**config.mk**
```make
export PLATFORM = asap7
export DESIGN_NAME = dct_mac_unit
export DESIGN_NICKNAME = d
export VERILOG_FILES = /design/src/rtl/dct_mac_unit.sv
export SDC_FILE = /design/constraint.sdc
export NUM_CORES = 1
export LEC_CHECK = 0
export BUFFER_PORTS_ARGS = -buffer_cell BUFx2_ASAP7_75t_R
export CORE_ASPECT_RATIO = 1.1
export CORE_UTILIZATION = 55
export CORNER = TC
export CTS_CLUSTER_DIAMETER = 10
export DETAILED_ROUTE_END_ITERATION = 12
export GPL_TIMING_DRIVEN = 0
export PLACE_DENSITY = 0.73
export SYNTH_ARGS = -nofsm -noshare
export SYNTH_HDL_FRONTEND = slang
export SYNTH_SLANG_ARGS = --single-unit
```
**constraint.sdc**
```tcl
# times in ps, capacitances in fF
create_clock -name clk -period 1690 [get_ports clk]
set_input_delay 338 -clock clk [delete_from_list [all_inputs] [get_ports clk]]
set_output_delay 338 -clock clk [all_outputs]
set_load 2 [all_outputs]
```
**src/rtl/dct_mac_unit.sv**
```systemverilog
// 1-D DCT multiply-accumulate unit: programmable N-entry coefficient bank, N-sample
// accumulation per block, round/saturate, and a valid/ready result register.
module dct_mac_unit #(
    parameter int DATA_W = 8,
    parameter int COEF_W = 12,
    parameter int N      = 8,
    parameter int SHIFT  = 11,
    parameter int OUT_W  = 12,
    localparam int CNT_W = $clog2(N)
) (
    input  logic                     clk,
    input  logic                     rst,
    input  logic                     ena,
    input  logic                     coef_we,
    input  logic [CNT_W-1:0]         coef_addr,
    input  logic signed [COEF_W-1:0] coef_wdata,
    input  logic                     in_valid,
    output logic                     in_ready,
    input  logic signed [DATA_W-1:0] in_data,
    output logic                     out_valid,
    input  logic                     out_ready,
    output logic signed [OUT_W-1:0]  out_data,
    output logic                     out_sat
);

    localparam int PROD_W = DATA_W + COEF_W;
    localparam int ACC_W  = DATA_W + COEF_W + CNT_W;
    localparam logic signed [ACC_W:0] RND_C   = (SHIFT == 0) ? '0 : (ACC_W+1)'((2 ** SHIFT) / 2);
    localparam logic signed [ACC_W:0] SAT_MAX = (ACC_W+1)'((2 ** (OUT_W-1)) - 1);
    localparam logic signed [ACC_W:0] SAT_MIN = ~SAT_MAX;
    localparam logic [CNT_W-1:0]      LAST    = CNT_W'(N - 1);

    // One extra bit of headroom so the rounding constant can never wrap the sum.
    function automatic logic signed [ACC_W:0] round_shift(input logic signed [ACC_W-1:0] s);
        logic signed [ACC_W:0] t;
        t = {s[ACC_W-1], s} + RND_C;
        return t >>> SHIFT;
    endfunction

    // Returns {clipped, value}.
    function automatic logic [OUT_W:0] saturate(input logic signed [ACC_W:0] r);
        if (r > SAT_MAX)
            return {1'b1, SAT_MAX[OUT_W-1:0]};
        else if (r < SAT_MIN)
            return {1'b1, SAT_MIN[OUT_W-1:0]};
        return {1'b0, r[OUT_W-1:0]};
    endfunction

    logic signed [COEF_W-1:0] coef_bank [N];
    logic signed [ACC_W-1:0]  acc_p0;
    logic [CNT_W-1:0]         cnt_p0;
    logic signed [OUT_W-1:0]  data_p1;
    logic                     sat_p1;
    logic                     vld_p1;

    logic signed [PROD_W-1:0] prod;
    logic signed [ACC_W-1:0]  sum;
    logic [OUT_W:0]           res;
    logic                     last;
    logic                     accept;
    logic                     load;
    logic                     addr_ok;

    assign prod     = PROD_W'(in_data) * PROD_W'(coef_bank[cnt_p0]);
    assign sum      = acc_p0 + {{CNT_W{prod[PROD_W-1]}}, prod};
    assign res      = saturate(round_shift(sum));
    assign last     = (cnt_p0 == LAST);
    assign in_ready = rst & ena & ~(last & vld_p1 & ~out_ready);
    assign accept   = in_valid & in_ready;
    assign load     = accept & last;
    assign addr_ok  = 32'(coef_addr) < N;

    // Stage p0: coefficient bank; a write lands after this edge's product is formed.
    always_ff @(posedge clk or negedge rst) begin
        if (!rst) begin
            for (int i = 0; i < N; i++)
                coef_bank[i] <= '0;
        end else if (ena && coef_we && addr_ok) begin
            coef_bank[coef_addr] <= coef_wdata;
        end
    end

    // Stage p0: accumulator and sample index
    always_ff @(posedge clk or negedge rst) begin
        if (!rst) begin
            acc_p0 <= '0;
            cnt_p0 <= '0;
        end else if (accept) begin
            if (last) begin
                acc_p0 <= '0;
                cnt_p0 <= '0;
            end else begin
                acc_p0 <= sum;
                cnt_p0 <= cnt_p0 + 1'b1;
            end
        end
    end

    // Stage p1: result register with valid/ready handshake
    always_ff @(posedge clk or negedge rst) begin
        if (!rst) begin
            data_p1 <= '0;
            sat_p1  <= 1'b0;
            vld_p1  <= 1'b0;
        end else if (ena) begin
            if (load) begin
                data_p1 <= res[OUT_W-1:0];
                sat_p1  <= res[OUT_W];
                vld_p1  <= 1'b1;
            end else if (out_ready) begin
                vld_p1  <= 1'b0;
            end
        end
    end

    assign out_data  = data_p1;
    assign out_sat   = sat_p1;
    assign out_valid = vld_p1;

endmodule

```
**asap7_excerpts/config.mk**
```make
# Some lines of asap7/config.mk
# A value set with ?= is a default, which the design's own settings replace.
export DONT_USE_CELLS          = *x1p*_ASAP7* *xp*_ASAP7*
export DONT_USE_CELLS          += SDF* ICG*
export PLACE_DENSITY ?= 0.60
export MIN_ROUTING_LAYER       ?= M2
export MIN_CLK_ROUTING_LAYER   ?= M4
export MAX_ROUTING_LAYER       ?= M7
```
**asap7_excerpts/tech.lef**
```lef
# Some lines of asap7/lef/asap7_tech_1x_201209.lef
LAYER M2
  TYPE ROUTING ;
  DIRECTION HORIZONTAL ;
  WIDTH 0.018 ;
  PITCH 0.045 0.036 ;
END M2
LAYER M3
  TYPE ROUTING ;
  DIRECTION VERTICAL ;
  PITCH 0.036 ;
  WIDTH 0.018 ;
END M3
LAYER M4
  TYPE ROUTING ;
  DIRECTION HORIZONTAL ;
  PITCH 0.048 ;
  WIDTH 0.024 ;
END M4
LAYER M5
  TYPE ROUTING ;
  DIRECTION VERTICAL ;
  PITCH 0.048 ;
  WIDTH 0.024 ;
END M5
LAYER M6
  TYPE ROUTING ;
  DIRECTION HORIZONTAL ;
  PITCH 0.064 ;
  WIDTH 0.032 ;
END M6
LAYER M7
  TYPE ROUTING ;
  DIRECTION VERTICAL ;
  PITCH 0.064 ;
  WIDTH 0.032 ;
  TYPE ROUTING ;
  DIRECTION VERTICAL ;
END M7
# Some lines of asap7/lef/asap7sc7p5t_28_R_1x_220121a.lef
SITE asap7sc7p5t
  CLASS CORE ;
  SIZE 0.054 BY 0.270 ;
END asap7sc7p5t
```
**asap7_excerpts/setRC.tcl**
```tcl
# Some lines of asap7/setRC.tcl
# kohm/um and fF/um, for estimates until the routed wires are extracted.
set_layer_rc -layer M2 -resistance 4.62311E-02 -capacitance 1.84542E-01
set_layer_rc -layer M3 -resistance 3.63251E-02 -capacitance 1.53955E-01
set_layer_rc -layer M4 -resistance 2.03083E-02 -capacitance 1.89434E-01
set_layer_rc -layer M5 -resistance 1.93005E-02 -capacitance 1.71593E-01
set_layer_rc -layer M6 -resistance 1.18619E-02 -capacitance 1.76146E-01
set_layer_rc -layer M7 -resistance 1.25311E-02 -capacitance 1.47030E-01
set_wire_rc -signal -resistance 3.23151E-02 -capacitance 1.73323E-01
set_wire_rc -clock -resistance 5.13971E-02 -capacitance 1.44549E-01
```
**asap7_excerpts/cells.lib**
```liberty
/* An excerpt, not the whole library; the values are those that the flow read. It holds, for a
   selection of cell families, the type with the most instances after synthesis of the first run. It
   also covers part of the worst setup path after synthesis of the first run. Some of that path's
   arcs have their delay table, with only the index points near the path's slews and loads. Where
   several tables fit an arc's edges, the slowest sets its delay; tables that set no delay on this
   path are left out. Further tables are examples, with their first few index points only. Units and
   nominal conditions, the same in each file, are given once. Everything else is left out. */
/* asap7/lib/NLDM/asap7sc7p5t_INVBUF_RVT_TT_nldm_220122.lib.gz */
library (asap7sc7p5t_INVBUF_RVT_TT_nldm_211120) {
  delay_model : table_lookup;
  capacitive_load_unit (1,ff);
  leakage_power_unit : "1pW";
  time_unit : "1ps";
  voltage_unit : "1V";
  nom_temperature : 25;
  nom_voltage : 0.7;
  operating_conditions (PVT_0P7V_25C) {
    process : 1;
    temperature : 25;
    voltage : 0.7;
  }
  lu_table_template (delay_template_7x7_x1) {
    variable_1 : input_net_transition;
    variable_2 : total_output_net_capacitance;
  }
  cell (BUFx6f_ASAP7_75t_R) {
    area : 0.1458;
    pin (Y) {
      direction : output;
      function : "A";
      timing () {
        related_pin : "A";
        timing_sense : positive_unate;
        timing_type : combinational;
        cell_rise (delay_template_7x7_x1) {
          index_1 ("10, 20");
          index_2 ("2.88, 5.76");
          values ( \
            "16.4199, 18.8364", \
            "19.7255, 22.1322" \
          );
        }
      }
    }
    pin (A) {
      direction : input;
      capacitance : 1.20287;
    }
  }
  cell (INVx1_ASAP7_75t_R) {
    area : 0.04374;
    leakage_power () {
      value : 51.1588;
    }
    pin (Y) {
      direction : output;
      function : "!A";
    }
    pin (A) {
      direction : input;
      capacitance : 0.619928;
    }
  }
}
/* asap7/lib/NLDM/asap7sc7p5t_OA_RVT_TT_nldm_211120.lib.gz */
library (asap7sc7p5t_OA_RVT_TT_nldm_211120) {
  lu_table_template (delay_template_7x7_x1) {
    variable_1 : input_net_transition;
    variable_2 : total_output_net_capacitance;
  }
  cell (OAI22x1_ASAP7_75t_R) {
    area : 0.1458;
    pin (Y) {
      direction : output;
      function : "(!A1 * !A2) + (!B1 * !B2)";
      timing () {
        related_pin : "A1";
        timing_sense : negative_unate;
        timing_type : combinational;
        when : "(!A2 * B1 * !B2)";
        cell_fall (delay_template_7x7_x1) {
          index_1 ("40, 80, 160, 320");
          index_2 ("1.44, 2.88");
          values ( \
            "21.1571, 26.5099", \
            "27.703, 34.9682", \
            "36.2672, 45.714", \
            "47.1051, 59.9111" \
          );
        }
      }
    }
    pin (A1) {
      direction : input;
      capacitance : 1.07027;
    }
    pin (A2) {
      direction : input;
      capacitance : 1.2082;
    }
    pin (B1) {
      direction : input;
      capacitance : 0.978748;
    }
    pin (B2) {
      direction : input;
      capacitance : 1.12179;
    }
  }
}
/* asap7/lib/NLDM/asap7sc7p5t_SEQ_RVT_TT_nldm_220123.lib */
library (asap7sc7p5t_SEQ_RVT_TT_nldm_220123) {
  power_lut_template (passive_power_template_7x1) {
    variable_1 : input_transition_time;
  }
  cell (DFFASRHQNx1_ASAP7_75t_R) {
    area : 0.37908;
    leakage_power () {
      value : 288.555;
    }
    pin (QN) {
      direction : output;
      function : "IQN";
    }
    pin (CLK) {
      direction : input;
      capacitance : 0.462899;
      internal_power () {
        when : "(!D * !RESETN * !SETN * !QN)";
        rise_power (passive_power_template_7x1) {
          index_1 ("5, 10");
          values ( \
            "0.267014, 0.264108" \
          );
        }
      }
    }
    pin (D) {
      direction : input;
      capacitance : 0.561679;
    }
    pin (RESETN) {
      direction : input;
      capacitance : 0.73979;
    }
    pin (SETN) {
      direction : input;
      capacitance : 1.07945;
    }
    ff (IQN,IQNN) {
      clear : "!SETN";
      clocked_on : "CLK";
      next_state : "!D";
      preset : "!RESETN";
    }
  }
}
/* asap7/lib/NLDM/asap7sc7p5t_SIMPLE_RVT_TT_nldm_211120.lib.gz */
library (asap7sc7p5t_SIMPLE_RVT_TT_nldm_211120) {
  lu_table_template (delay_template_7x7_x1) {
    variable_1 : input_net_transition;
    variable_2 : total_output_net_capacitance;
  }
  power_lut_template (power_template_7x7_x1) {
    variable_1 : input_transition_time;
    variable_2 : total_output_net_capacitance;
  }
  cell (AND4x2_ASAP7_75t_R) {
    area : 0.11664;
    pin (Y) {
      direction : output;
      function : "(A * B * C * D)";
      timing () {
        related_pin : "D";
        timing_sense : positive_unate;
        timing_type : combinational;
        cell_rise (delay_template_7x7_x1) {
          index_1 ("20, 40, 80");
          index_2 ("1.44, 2.88");
          values ( \
            "38.3768, 43.1163", \
            "41.1233, 45.8647", \
            "45.4448, 50.3057" \
          );
        }
      }
    }
    pin (A) {
      direction : input;
      capacitance : 0.594102;
    }
    pin (B) {
      direction : input;
      capacitance : 0.551155;
    }
    pin (C) {
      direction : input;
      capacitance : 0.548683;
    }
    pin (D) {
      direction : input;
      capacitance : 0.565816;
    }
  }
  cell (NAND2x1_ASAP7_75t_R) {
    area : 0.08748;
    leakage_power () {
      value : 91.2355;
    }
    pin (Y) {
      direction : output;
      function : "(!A) + (!B)";
      internal_power () {
        related_pin : "B";
        rise_power (power_template_7x7_x1) {
          index_1 ("5, 10");
          index_2 ("0.72, 1.44");
          values ( \
            "0.193895, 0.201608", \
            "0.186267, 0.19231" \
          );
        }
      }
    }
    pin (A) {
      direction : input;
      capacitance : 0.990183;
    }
    pin (B) {
      direction : input;
      capacitance : 0.990331;
    }
  }
  cell (OR2x2_ASAP7_75t_R) {
    area : 0.08748;
    pin (Y) {
      direction : output;
      function : "(A) + (B)";
      timing () {
        related_pin : "A";
        timing_sense : positive_unate;
        timing_type : combinational;
        cell_fall (delay_template_7x7_x1) {
          index_1 ("20, 40, 80");
          index_2 ("1.44, 2.88");
          values ( \
            "27.2694, 30.695", \
            "31.9169, 35.3714", \
            "38.7276, 42.3863" \
          );
        }
      }
    }
    pin (A) {
      direction : input;
      capacitance : 0.506717;
    }
    pin (B) {
      direction : input;
      capacitance : 0.520764;
    }
  }
}
```
; ---- After elaboration in Yosys (flattened, before gate mapping)
; Cells that the tools add are included.
[totals]
ff_bits = 136
in_bits = 29
out_inout_bits = 15
word_cells = 53
[op_classes]
n_addsub = 3
n_mul = 1
n_lt_le_gt_ge = 5
eq_ne = 1
mux = 15
n_bitwise = 10
reduce_logical = 5
[ops]
columns = operator, n
row1 = $bwmux 96, 1
row2 = $mux 13, 3
row3 = $bmux 12 s3, 1
row4 = $demux 12 s3, 1
row5 = $mux 12, 3
row6 = $add 23x12->24 const B, 1
row7 = $add 23x23->23, 1
row8 = $mux 23, 1
row9 = $mul 8x12->20, 1
row10 = $gt 13x12->1 const B, 1
row11 = $lt 13x12->1 const B, 1
row12 = $ge 4x4->1 const B, 2
row13 = $not 3->4, 2
row14 = $and 1x1->1, 6
row15 = $lt 4x1->1 const B, 1
row16 = $mux 1, 4
row17 = $reduce_and 2->1, 2
row18 = $add 3x1->3 const B, 1
row19 = $eq 3x3->1 const B, 1
row20 = $mux 3, 1
row21 = $logic_and 1x1->1, 2
row22 = $not 1->1, 2
row23 = $reduce_bool 2->1, 1

; ---- Logic depth before layout (Yosys ltp)
; Gate-level depths: netlist of the first run.
[depth]
depth_word = 11
ltp_mapped = 35

; ---- Worst setup path before layout of the first run
; No wires, ideal clock.
[synth_path]
path_kind = input port to flip-flop
from = in in_data[5]
to = reg data_p1[0] (netlist: out_data[0])
setup_ps = 19.1
arrival_time_ps = 1244.0
required_ps = 1670.9
path_slack_ps = 427.0
cell_stages = 24
path_cell_list = BUFx2 > BUFx2 > NAND2x1 > FAx1 > FAx1 > INVx1 > FAx1 > INVx1 > FAx1 > OAI22x1 > OR2x2 > OA21x2 > AO32x2 > XNOR2x1 > MAJx2 > OA221x2 > AO221x1 > OA211x2 > AO221x1 > AO33x2 > XOR2x2 > AND4x2 > BUFx6f > OA22x2
[synth_between]
elab_chain_cells = 7
[synth_rtl]
columns = item, line_no
row1 = "start, declared", 19  ; input logic signed [DATA_W-1:0] in_data,
row2 = $mul 8x12->20 *, 64  ; assign prod = PROD_W'(in_data) * PROD_W'(coef_bank[cnt_p0]);
row3 = $add 23x23->23 *, 65  ; assign sum = acc_p0 + {{CNT_W{prod[PROD_W-1]}}, prod};
row4 = $add 23x12->24 *, 36  ; t = {s[ACC_W-1], s} + RND_C;
row5 = $lt 13x12->1, 44  ; else if (r < SAT_MIN)
row6 = $mux 1, 44
row7 = $mux 1, 42  ; if (r > SAT_MAX)
row8 = $mux 13 *, 46  ; return {1'b0, r[OUT_W-1:0]};
row9 = "end signal, assigned", 107  ; data_p1 <= res[OUT_W-1:0];
row10 = "end, declared", 52  ; logic signed [OUT_W-1:0] data_p1;
; Mark *: on every way between the ends. The rest lies on a longest branch, timed or not.
; A chain may end at the register's enable or synchronous reset.

; ---- Worst setup path in the final report of the first run
[layout_path]
from = reg cnt_p0[0]
to = reg data_p1[0] (netlist: out_data[0])
[layout_between]
elab_chain_cells = 11
[layout_rtl]
columns = item, line_no
row1 = "start, declared", 51  ; logic [CNT_W-1:0] cnt_p0;
row2 = "start signal, assigned", 94  ; cnt_p0 <= cnt_p0 + 1'b1;
row3 = $not 3->4 (implied by the code), 64
row4 = $bmux 12 s3, 64
row5 = $mux 12 (implied by the code) (2 in series), 64
row6 = $mul 8x12->20, 64
row7 = $add 23x23->23, 65
row8 = $add 23x12->24, 36
row9 = $lt 13x12->1, 44
row10 = $mux 1, 44
row11 = $mux 1, 42
row12 = $mux 13, 46
; Parallel ways exist; a longest one is shown, timed or not. The select of a mux whose other input is x is not followed.

; ---- Use of the excerpt's cells after synthesis of the first run
[synth_cell_usage]
columns = cell, n, total_area_um2
row1 = INVx1, 158, 6.911
row2 = DFFASRHQNx1, 136, 51.555
row3 = NAND2x1, 121, 10.585
row4 = OR2x2, 37, 3.237
row5 = OAI22x1, 20, 2.916
row6 = AND4x2, 2, 0.233
row7 = BUFx6f, 1, 0.146
row8 = other types (38), 910, 105.136
row9 = total, 1385, 180.719

; ---- Worst setup path after synthesis of the first run, arc by arc
; No wires, ideal clock.
[synth_launch]
path_kind = input port to flip-flop
input_arrival_ps = 338.0
[synth_arcs]
columns = cell, pins, edge_in_out, in_slew_ps, fanout, load_fF, cell_delay_ps, t_out_ps
row1 = BUFx2, A -> Y, fall -> fall, 0.0, 7, 5.09, 23.8, 361.8
row2 = BUFx2, A -> Y, fall -> fall, 21.5, 10, 5.79, 32.6, 394.4
row3 = NAND2x1, A -> Y, fall -> rise, 23.9, 1, 1.82, 21.6, 416.0
row4 = FAx1, A -> SN, rise -> fall, 25.4, 1, 1.49, 58.3, 474.3
row5 = FAx1, CI -> CON, fall -> rise, 40.2, 1, 0.62, 28.7, 503.0
row6 = FAx1, CON -> SN, rise -> fall, 39.4, 1, 0.62, 17.5, 520.5
row7 = INVx1, A -> Y, fall -> rise, 31.6, 1, 2.00, 21.1, 541.5
row8 = FAx1, B -> SN, rise -> fall, 25.3, 1, 0.62, 40.8, 582.4
row9 = INVx1, A -> Y, fall -> rise, 25.2, 1, 2.00, 19.1, 601.5
row10 = FAx1, B -> SN, rise -> rise, 23.5, 5, 4.61, 107.9, 709.4
row11 = OAI22x1, A1 -> Y, rise -> fall, 132.2, 3, 1.60, 34.3, 743.7
row12 = OR2x2, A -> Y, fall -> fall, 40.1, 3, 2.05, 33.4, 777.1
row13 = OA21x2, A2 -> Y, fall -> fall, 14.1, 5, 3.71, 31.5, 808.6
row14 = AO32x2, A3 -> Y, fall -> fall, 20.1, 4, 4.31, 48.4, 857.1
row15 = XNOR2x1, A -> Y, fall -> fall, 24.3, 5, 5.14, 36.8, 893.8
row16 = MAJx2, B -> Y, fall -> fall, 38.6, 2, 1.48, 38.9, 932.7
row17 = OA221x2, B2 -> Y, fall -> fall, 13.6, 2, 1.05, 33.2, 965.9
row18 = AO221x1, B2 -> Y, fall -> fall, 12.6, 3, 2.25, 36.4, 1002.3
row19 = OA211x2, B -> Y, fall -> fall, 22.2, 4, 3.33, 46.0, 1048.3
row20 = AO221x1, C -> Y, fall -> fall, 22.0, 1, 0.46, 32.2, 1080.5
row21 = AO33x2, B2 -> Y, fall -> fall, 11.0, 1, 0.96, 39.5, 1120.1
row22 = XOR2x2, B -> Y, fall -> rise, 13.9, 4, 3.15, 40.0, 1160.1
row23 = AND4x2, D -> Y, rise -> rise, 20.0, 2, 2.07, 40.5, 1200.6
row24 = BUFx6f, A -> Y, rise -> rise, 19.9, 10, 5.08, 21.5, 1222.1
row25 = OA22x2, B1 -> Y, rise -> rise, 12.0, 1, 0.56, 21.9, 1244.0
[synth_capture]
arrival_time_ps = 1244.0
required_ps = 1670.9
path_slack_ps = 427.0

==> run metrics, run 1 <==
Final #Nets around 1,700; top cell type's share of synthesized area 0.285; CP endpoint kind flip-flop; Mapped Cells roughly 1,400; total track usage 0.107; Rows 70; starting density of the core 0.555; CP peak stage delay 119 ps; CTS sink count between 100 and 150; Final Skew roughly 6 ps; clock transition at the registers of the reported paths ~17 ps; Worst-Margin Slew approximately 160 ps; register area between 50 and 60 µm²; H-tree Lvls 4; DR iter-0 viols between 200 and 250; CTS root buffer BUFx4; Via density ~7.2; CTS max path bufs 2; Final GP Congestion approximately 0.57; max_slew headroom 0.501; RSZ-0062 raised after global routing false; CP max-delay cell FAx1; Post-Route WL approximately 3400 µm; cell mode on critical path BUFx2; Fillers 1,777; drt first pass iters 4; # setup viols final 0; Worst path top cell family by delay compound AO/OA/AOI/OAI gates; via count roughly 12,000; first-pass GRT wire length about 5600 µm; Synth Warn # 1; Yosys reg bits about 140; Fin Setup TNS 0 ps; Post-CTS Hold Buffers 0; postcts setup bufs 0; WP data required between 1500 and 2000 ps; die width approximately 19 µm; cts repair resizes 0; Buf/Inv on CP 10; Fmax 0.744 GHz; layout cell share with drive strength beyond 1 0.345; IO Pins 44; Routed Antenna Nets 0; fin. max-slew vios 0; antenna cells 0; Post-synth ARST share 1.00; Hold Path Class flip-flop to flip-flop; TritonCTS clock tree built; Skew-Pair Late Insertion Delay just under 90 ps; DR WL/cell 1.99 µm; Area Growth Syn to Fin 10.5%; HPWL after DPL 2710 µm; Main synth FF type DFFASRHQNx1; Synth area leader DFFASRHQNx1; largest net degree at the start of global routing 53; post-synth cell types 45; Mapped Area 181 µm²; mean post-synth cell area approximately 0.13 µm²; Residual DRC 0; status finished, final reports clean; Tmin final roughly 1300 ps; crit path DAT 1411 ps; footprint of the multi-input gates 116 µm²; Final Hold Viols 0; PortBufs 42; Max-Cap Viols 0; crit path kind flip-flop to flip-flop; vias in the first global route 11,641; TritonCTS Buffers 17; core box area 326 µm²; Die Y 21.0 µm; grt total ovfl 0; R2R setup slack about 350 ps; top post-synthesis cells by area DFFASRHQNx1 (29%), FAx1 (7.6%), XNOR2x2 (6.6%); crit share post-route 0.796; Seq/Total Area, Yosys 0.285; die area 405 µm²; startpoint types flip-flop; CP Max Fanout 10
## cell type report
cell class	count	share of cell area
plain buffers	84	0.0313
clock buffers	19	0.0183
clock inverters	12	0.00679
inverters	158	0.0346
multi-input cells	1006	0.581
flip-flops and latches	136	0.258
well taps	140	0.0204
tie cells	136	0.0298
repair buffers	44	0.0199
## synth_stat cells, types with 11 or more instances
cell	instances
AO22x1	11
OAI21x1	24
OR3x1	36
DFFASRHQNx1	136
INVx1	158
OA22x2	13
OA211x2	39
BUFx2	79
AND3x1	32
AOI21x1	14
NOR2x1	99
FAx1	67
NAND2x1	121
MAJx2	16
XNOR2x2	74
OA21x2	63
OR2x2	37
AO21x1	111
OR4x1	12
AND4x1	17
AND2x2	100
OAI22x1	20
XOR2x2	24
## flip-flops by register name (all words and copies together) (netlist names)
| register | count |
|---|---|
| out_sat | 1 |
| out_valid | 1 |
| cnt_p0 | 3 |
| out_data | 12 |
| coef_bank | 96 |
| acc_p0 | 23 |
## placed cells by master, fill, tap and decap left out, types with 67 or more instances in the layout
cell type,instances
AND2x2,100
AO21x1,111
BUFx2,121
DFFASRHQNx1,136
FAx1,67
INVx1,158
NAND2x1,121
NOR2x1,99
TIEHIx1,136
XNOR2x2,74
## cell families (layout without fill, tap and decap cells)
kind of cell,after synthesis,after routing,share of synthesized area
AOI/OAI and AO/OA,343,343,0.222
xor gates and xnor gates,102,102,0.0908
other,1,136,0.000242
and+or+nand+nor,478,478,0.242
DFF,136,136,0.285
adders and majority gates,83,83,0.0873
buffers and inverters,242,317,0.0729
## final timing paths
check / startpoint / endpoint / cells after the start
max: cnt_p0[0]$_DFFE_PN0P_ / out_data[0]$_DFFE_PN0P_ / 33
min: acc_p0[2]$_DFFE_PN0P_ / acc_p0[2]$_DFFE_PN0P_ / 1
max reg2reg: cnt_p0[0]$_DFFE_PN0P_ / out_data[0]$_DFFE_PN0P_ / 33
min reg2reg: acc_p0[2]$_DFFE_PN0P_ / acc_p0[2]$_DFFE_PN0P_ / 1
max in group asynchronous: rst / coef_bank[86]$_DFFE_PN0P_ / 3
min in group asynchronous: rst / acc_p0[4]$_DFFE_PN0P_ / 1
## layer usage
layer  wire length (µm)  track usage  share of wire  vias up
M7                    0            0              0        -
M3                 1980        0.253           0.57      609
M2                 1170        0.227           0.34     7091
M5                   41       0.0152          0.012        0
M6                    0            0              0        0
M4                  258       0.0185          0.075       49
M1                    -            -              -     4726
## stage by stage
step / cell area (µm²) / hold WS, ps / util / setup slack (ps) / std cells
2_1_floorplan: 187 / 55.3 / - / 427 / 1520
4_1_cts: 200 / 57.3 / 0.613 / 345 / 1735
3_5_place_dp: 195 / 57.7 / 0.598 / 320 / 1704
6_report: 200 / 57.4 / 0.613 / 345 / 1735
3_3_place_gp: 194 / 56.7 / 0.595 / 333 / 1702
5_1_grt: 200 / 59.1 / 0.613 / 295 / 1735
Power of run 1 is left out: the tool's default activity adds up to more than one toggle a clock period on the data nets, which glitch-free logic cannot reach.
==> run 2, diff against run 1 <==
==> constraint.sdc (replaced) <==
# times in ps, capacitances in fF
create_clock -name clk -period 1360 [get_ports clk]
set_input_delay 272 -clock clk [delete_from_list [all_inputs] [get_ports clk]]
set_output_delay 272 -clock clk [all_outputs]
set_load 2 [all_outputs]
==> run metrics, run 2 (synthesis results as in run 1) <==
status finished, final reports clean; max_slew headroom 0.535 (+0.0343); TritonCTS Buffers 17 (unchanged); startpoint types flip-flop; DR iter-0 viols 200 (-9.9%); Fin Setup TNS 0 ps (unchanged); CP max-delay cell FAx1; total track usage 0.107 (unchanged); most frequent cells in the layout INVx1 (158), DFFASRHQNx1 (136), TIEHIx1 (136); largest net degree at the start of global routing 53 (unchanged); HPWL after DPL 2710 µm (unchanged); CP Max Fanout 10 (unchanged); die area 405 µm² (unchanged); Top reg by flops coef_bank; core box area 326 µm² (unchanged); worst slack, placed 21.6 ps (-298 ps); Residual DRC 0 (unchanged); R2R Path Start cnt_p0[0]$_DFFE_PN0P_; crit path DAT 1378 ps (-33 ps); crit path kind flip-flop to flip-flop; Routed Antenna Nets 0 (unchanged); CP endpoint kind flip-flop; die width 19.3 µm (unchanged); via count 12,454 (-0.17%); antenna cells 0 (unchanged); Post-CTS Hold Buffers 0 (unchanged); CTS max path bufs 2 (unchanged); Area Growth Syn to Fin 10.7%; vias in the first global route 11,641 (unchanged); grt total ovfl 0 (unchanged); DR WL/cell 1.97 µm (-0.63%); min-delay src acc_p0[2]$_DFFE_PN0P_; Final Hold Viols 0 (unchanged); drt first pass iters 4 (unchanged); CTS sink count 136 (unchanged); TritonCTS clock tree built; postcts setup bufs 0 (unchanged); Die Y 21.0 µm (unchanged); Via density 7.16 (-0.46%); Final GP Congestion 0.570 (unchanged); Min Hold Slack 57.4 ps (+0.0220 ps); fin. max-slew vios 0 (unchanged); Final #Nets 1,684 (+0.30%); PortBufs 42 (unchanged); most common library cell in the layout ignoring fill and taps INVx1; first-pass GRT wire length 5610 µm (unchanged); max reg flops 96 (unchanged); crit share post-route 0.964 (+0.168); Skew-Pair Late Insertion Delay 87 ps (about the same); Fmax 0.763 GHz (+2.6%); RSZ-0062 raised after global routing false; cts repair resizes 0 (unchanged); WP data required 1427 ps (-329 ps); # setup viols final 0 (unchanged); CTS root buffer BUFx4; Hold Path Class flip-flop to flip-flop; Critical path origin cnt_p0[0]$_DFFE_PN0P_; Final Skew 5.99 ps (+0.00526 ps); Worst-Margin Slew 149 ps (-11.0 ps); starting density of the core 0.555 (unchanged); clock transition at the registers of the reported paths 17 ps (about the same); H-tree Lvls 4 (unchanged); Post-Route WL 3440 µm (-0.35%); Rows 70 (unchanged); IO Pins 44 (unchanged); Tmin final 1311 ps (-33.5 ps); CP peak stage delay 115 ps (-4 ps); cell mode on critical path BUFx2; layout cell share with drive strength beyond 1 0.347 (+0.00205); final setup margin 48.9 ps (-297 ps); Max-Cap Viols 0 (unchanged)
[run 2: cell types whose count changed in the layout (fill, tap and decap cells not counted)]
| cell | delta |
|---|---|
| BUFx3 | +5 |
[run 2: per-stage QoR]
step | instance area (µm²) | instances | util
global route | 200 | 1740 | 0.615
global placement | 194 | 1702 | 0.595
detailed placement | 195 | 1704 | 0.598
floorplan | 187 | 1520 | -
finish | 200 | 1740 | 0.615
CTS | 200 | 1735 | 0.613
[run 2: cell type report]
cell class                      count  area, µm²
Clock buffer                       19       3.65
Multi-Input combinational cell   1006        116
Sequential cell                   136       51.6
Tap cell                          140       4.08
Fill cell                        1776        125
Clock inverter                     12       1.36
Buffer                             84       6.25
Inverter                          158       6.91
Timing Repair Buffer               49       4.40
Tie cell                          136       5.95
[run 2: critical path, delay by kind of cell (launching register included)]
kind | cells | cell delay [ps]
AND/OR/NAND/NOR | 5 | 151
adder cells (fa/ha/maj) | 4 | 249
buffers and inverters | 10 | 324
XOR/XNOR | 3 | 159
flip-flops | 1 | 64
AO/OA/AOI/OAI | 10 | 329
[run 2: per-layer routing]
metal	routed length (µm)	global-route usage	vias up
M7	0	0	-
M5	41	0.0152	0
M3	1970	0.253	565
M4	248	0.0185	55
M6	0	0	0
M1	-	-	4735
M2	1170	0.227	7099
[run 2: final timing paths]
path	endpoint	slack, ps	cells after the start
setup / recovery	out_data[0]$_DFFE_PN0P_	49	32
hold / removal	acc_p0[2]$_DFFE_PN0P_	57	1
max in group asynchronous	coef_bank[86]$_DFFE_PN0P_	999	3
hold reg to reg	acc_p0[2]$_DFFE_PN0P_	57	1
min in group asynchronous	acc_p0[4]$_DFFE_PN0P_	197	1
setup reg to reg	out_data[0]$_DFFE_PN0P_	49	32
Power of run 2 is left out for the same reason.
==> run 3, diff against run 2 <==
--- a/config.mk
+++ b/config.mk
@@ -6,7 +6,6 @@
 export NUM_CORES = 1
 export LEC_CHECK = 0
 export BUFFER_PORTS_ARGS = -buffer_cell BUFx2_ASAP7_75t_R
-export CORE_ASPECT_RATIO = 1.1
 export CORE_UTILIZATION = 55
 export CORNER = TC
 export CTS_CLUSTER_DIAMETER = 10
==> constraint.sdc (replaced) <==
# times in ps, capacitances in fF
create_clock -name clk -period 1360 [get_ports clk]
set_input_delay 272 -clock clk [delete_from_list [all_inputs] [get_ports clk]]
set_output_delay 272 -clock clk [all_outputs]
set_load 1 [all_outputs]
==> run metrics, run 3 (synthesis results as in run 1) <==
status finished, final reports clean; Fmax 0.762 GHz (-0.11%); Worst-Margin Slew 152 ps (+3.09 ps); PortBufs 42 (unchanged); Top reg by flops coef_bank; Final Hold Viols 0 (unchanged); Max-Cap Viols 0 (unchanged); via count 12,367 (-0.70%); Post-Route WL 3420 µm (-0.55%); Area Growth Syn to Fin 10.7% (about the same); Die Y 20.1 µm (-4.2%); WP data required 1426 ps (about the same); max_slew headroom 0.525 (-0.00967); crit path DAT 1379 ps (about the same); vias in the first global route 11,631 (-0.086%); Via density 7.13 (-0.41%); cell mode on critical path BUFx2; Skew-Pair Late Insertion Delay 88 ps (about the same); starting density of the core 0.561 (+0.00552); DR WL/cell 1.97 µm (-0.27%); startpoint types flip-flop; Fin Setup TNS 0 ps (unchanged); Rows 66 (-5.7%); Tmin final 1312 ps (+1.38 ps); # setup viols final 0 (unchanged); Final #Nets 1,687 (+0.18%); antenna cells 0 (unchanged); CTS max path bufs 2 (unchanged); core box area 322 µm² (-0.99%); most frequent cells in the layout INVx1 (158), DFFASRHQNx1 (136), TIEHIx1 (136); TritonCTS Buffers 17 (unchanged); CP max-delay cell FAx1; M4 usage 0.0222 (+0.00379); CP peak stage delay 80 ps (-35 ps); CP Max Fanout 10 (unchanged); CTS sink count 136 (unchanged); CTS root buffer BUFx4; RSZ-0062 raised after global routing false; die width 20.1 µm (+4.4%); Buf/Inv on CP 11 (+1); total track usage 0.106 (-0.00151); DR iter-0 viols 322 (+61%); IO Pins 44 (unchanged); CP endpoint kind flip-flop; drt first pass iters 4 (unchanged); clock transition at the registers of the reported paths 17 ps (about the same); die area 405 µm² (about the same); TritonCTS clock tree built; crit path kind flip-flop to flip-flop; fin. max-slew vios 0 (unchanged); layout cell share with drive strength beyond 1 0.348 (+0.00122); grt total ovfl 0 (unchanged); most common library cell in the layout ignoring fill and taps INVx1; cts repair resizes 0 (unchanged); GRT M2 Usage 0.230 (+0.00244); M3 Usage GRT 0.240 (-0.0137); Residual DRC 0 (unchanged); Worst path top cell family by delay compound AO/OA/AOI/OAI gates; crit share post-route 0.965 (+0.00101); H-tree Lvls 4 (unchanged); Final Skew 6.02 ps (+0.0341 ps); HPWL after DPL 2690 µm (-0.74%); first-pass GRT wire length 5640 µm (+0.50%); max reg flops 96 (unchanged); Final GP Congestion 0.556 (-2.5%); largest net degree at the start of global routing 55 (+3.8%); Routed Antenna Nets 0 (unchanged); Hold Path Class flip-flop to flip-flop; GR peak layer M3
==> run 3: timing repair <==
item,4_1_cts,5_1_grt
setup endpoints to repair,0,11
hold buffers,0,0
setup buffers,0,8
==> run 3: metal layers <==
metal	wire (µm)	up-vias
M4	247	48
M7	0	-
M2	1220	7046
M5	51	0
M6	0	0
M1	-	4742
M3	1900	531
==> run 3: path summary, 6_finish.rpt <==
path / startpoint / end / slack, ps / depth (start not counted)
worst max-delay path: cnt_p0[0]$_DFFE_PN0P_ / out_data[0]$_DFFE_PN0P_ / 48 / 34
worst min-delay path: acc_p0[2]$_DFFE_PN0P_ / acc_p0[2]$_DFFE_PN0P_ / 58 / 1
worst max register to register: cnt_p0[0]$_DFFE_PN0P_ / out_data[0]$_DFFE_PN0P_ / 48 / 34
worst min register to register: acc_p0[2]$_DFFE_PN0P_ / acc_p0[2]$_DFFE_PN0P_ / 58 / 1
max in group asynchronous: rst / coef_bank[94]$_DFFE_PN0P_ / 1002 / 3
min in group asynchronous: rst / acc_p0[5]$_DFFE_PN0P_ / 194 / 1
==> run 3: final cells by class <==
| class | instances | area, µm² |
|---|---|---|
| fill | 1694 | 122 |
| multi-input combinational | 1006 | 116 |
| sequential | 136 | 51.6 |
| inverter | 158 | 6.91 |
| buffer | 84 | 6.25 |
| tie | 136 | 5.95 |
| timing repair buffer | 52 | 4.67 |
| clock buffer | 22 | 4.07 |
| tap | 132 | 3.85 |
| clock inverter | 9 | 0.816 |
==> run 3: metrics by stage <==
stage / hold slack [ps] / setup slack [ps] / util / instances / cell area (µm²)
3_5_place_dp: 57.5 / 24.9 / 0.603 / 1696 / 194
4_1_cts: 57.1 / 17.8 / 0.618 / 1727 / 199
5_1_grt: 58.1 / 3.26 / 0.620 / 1735 / 200
6_report: 57.6 / 47.5 / 0.620 / 1735 / 200
2_1_floorplan: 55.3 / 133 / - / 1520 / 187
3_3_place_gp: 56.7 / 35.5 / 0.600 / 1694 / 194
==> run 3: worst register-to-register path, delay by kind of cell (launching register included) <==
kind,cells,stage delay (ps)
buffers and inverters,11,368
XOR/XNOR,2,86
AND/OR/NAND/NOR,6,198
flip-flops,1,63
adder cells (fa/ha/maj),4,203
AO/OA/AOI/OAI,11,374
Power of run 3 is left out for the same reason.
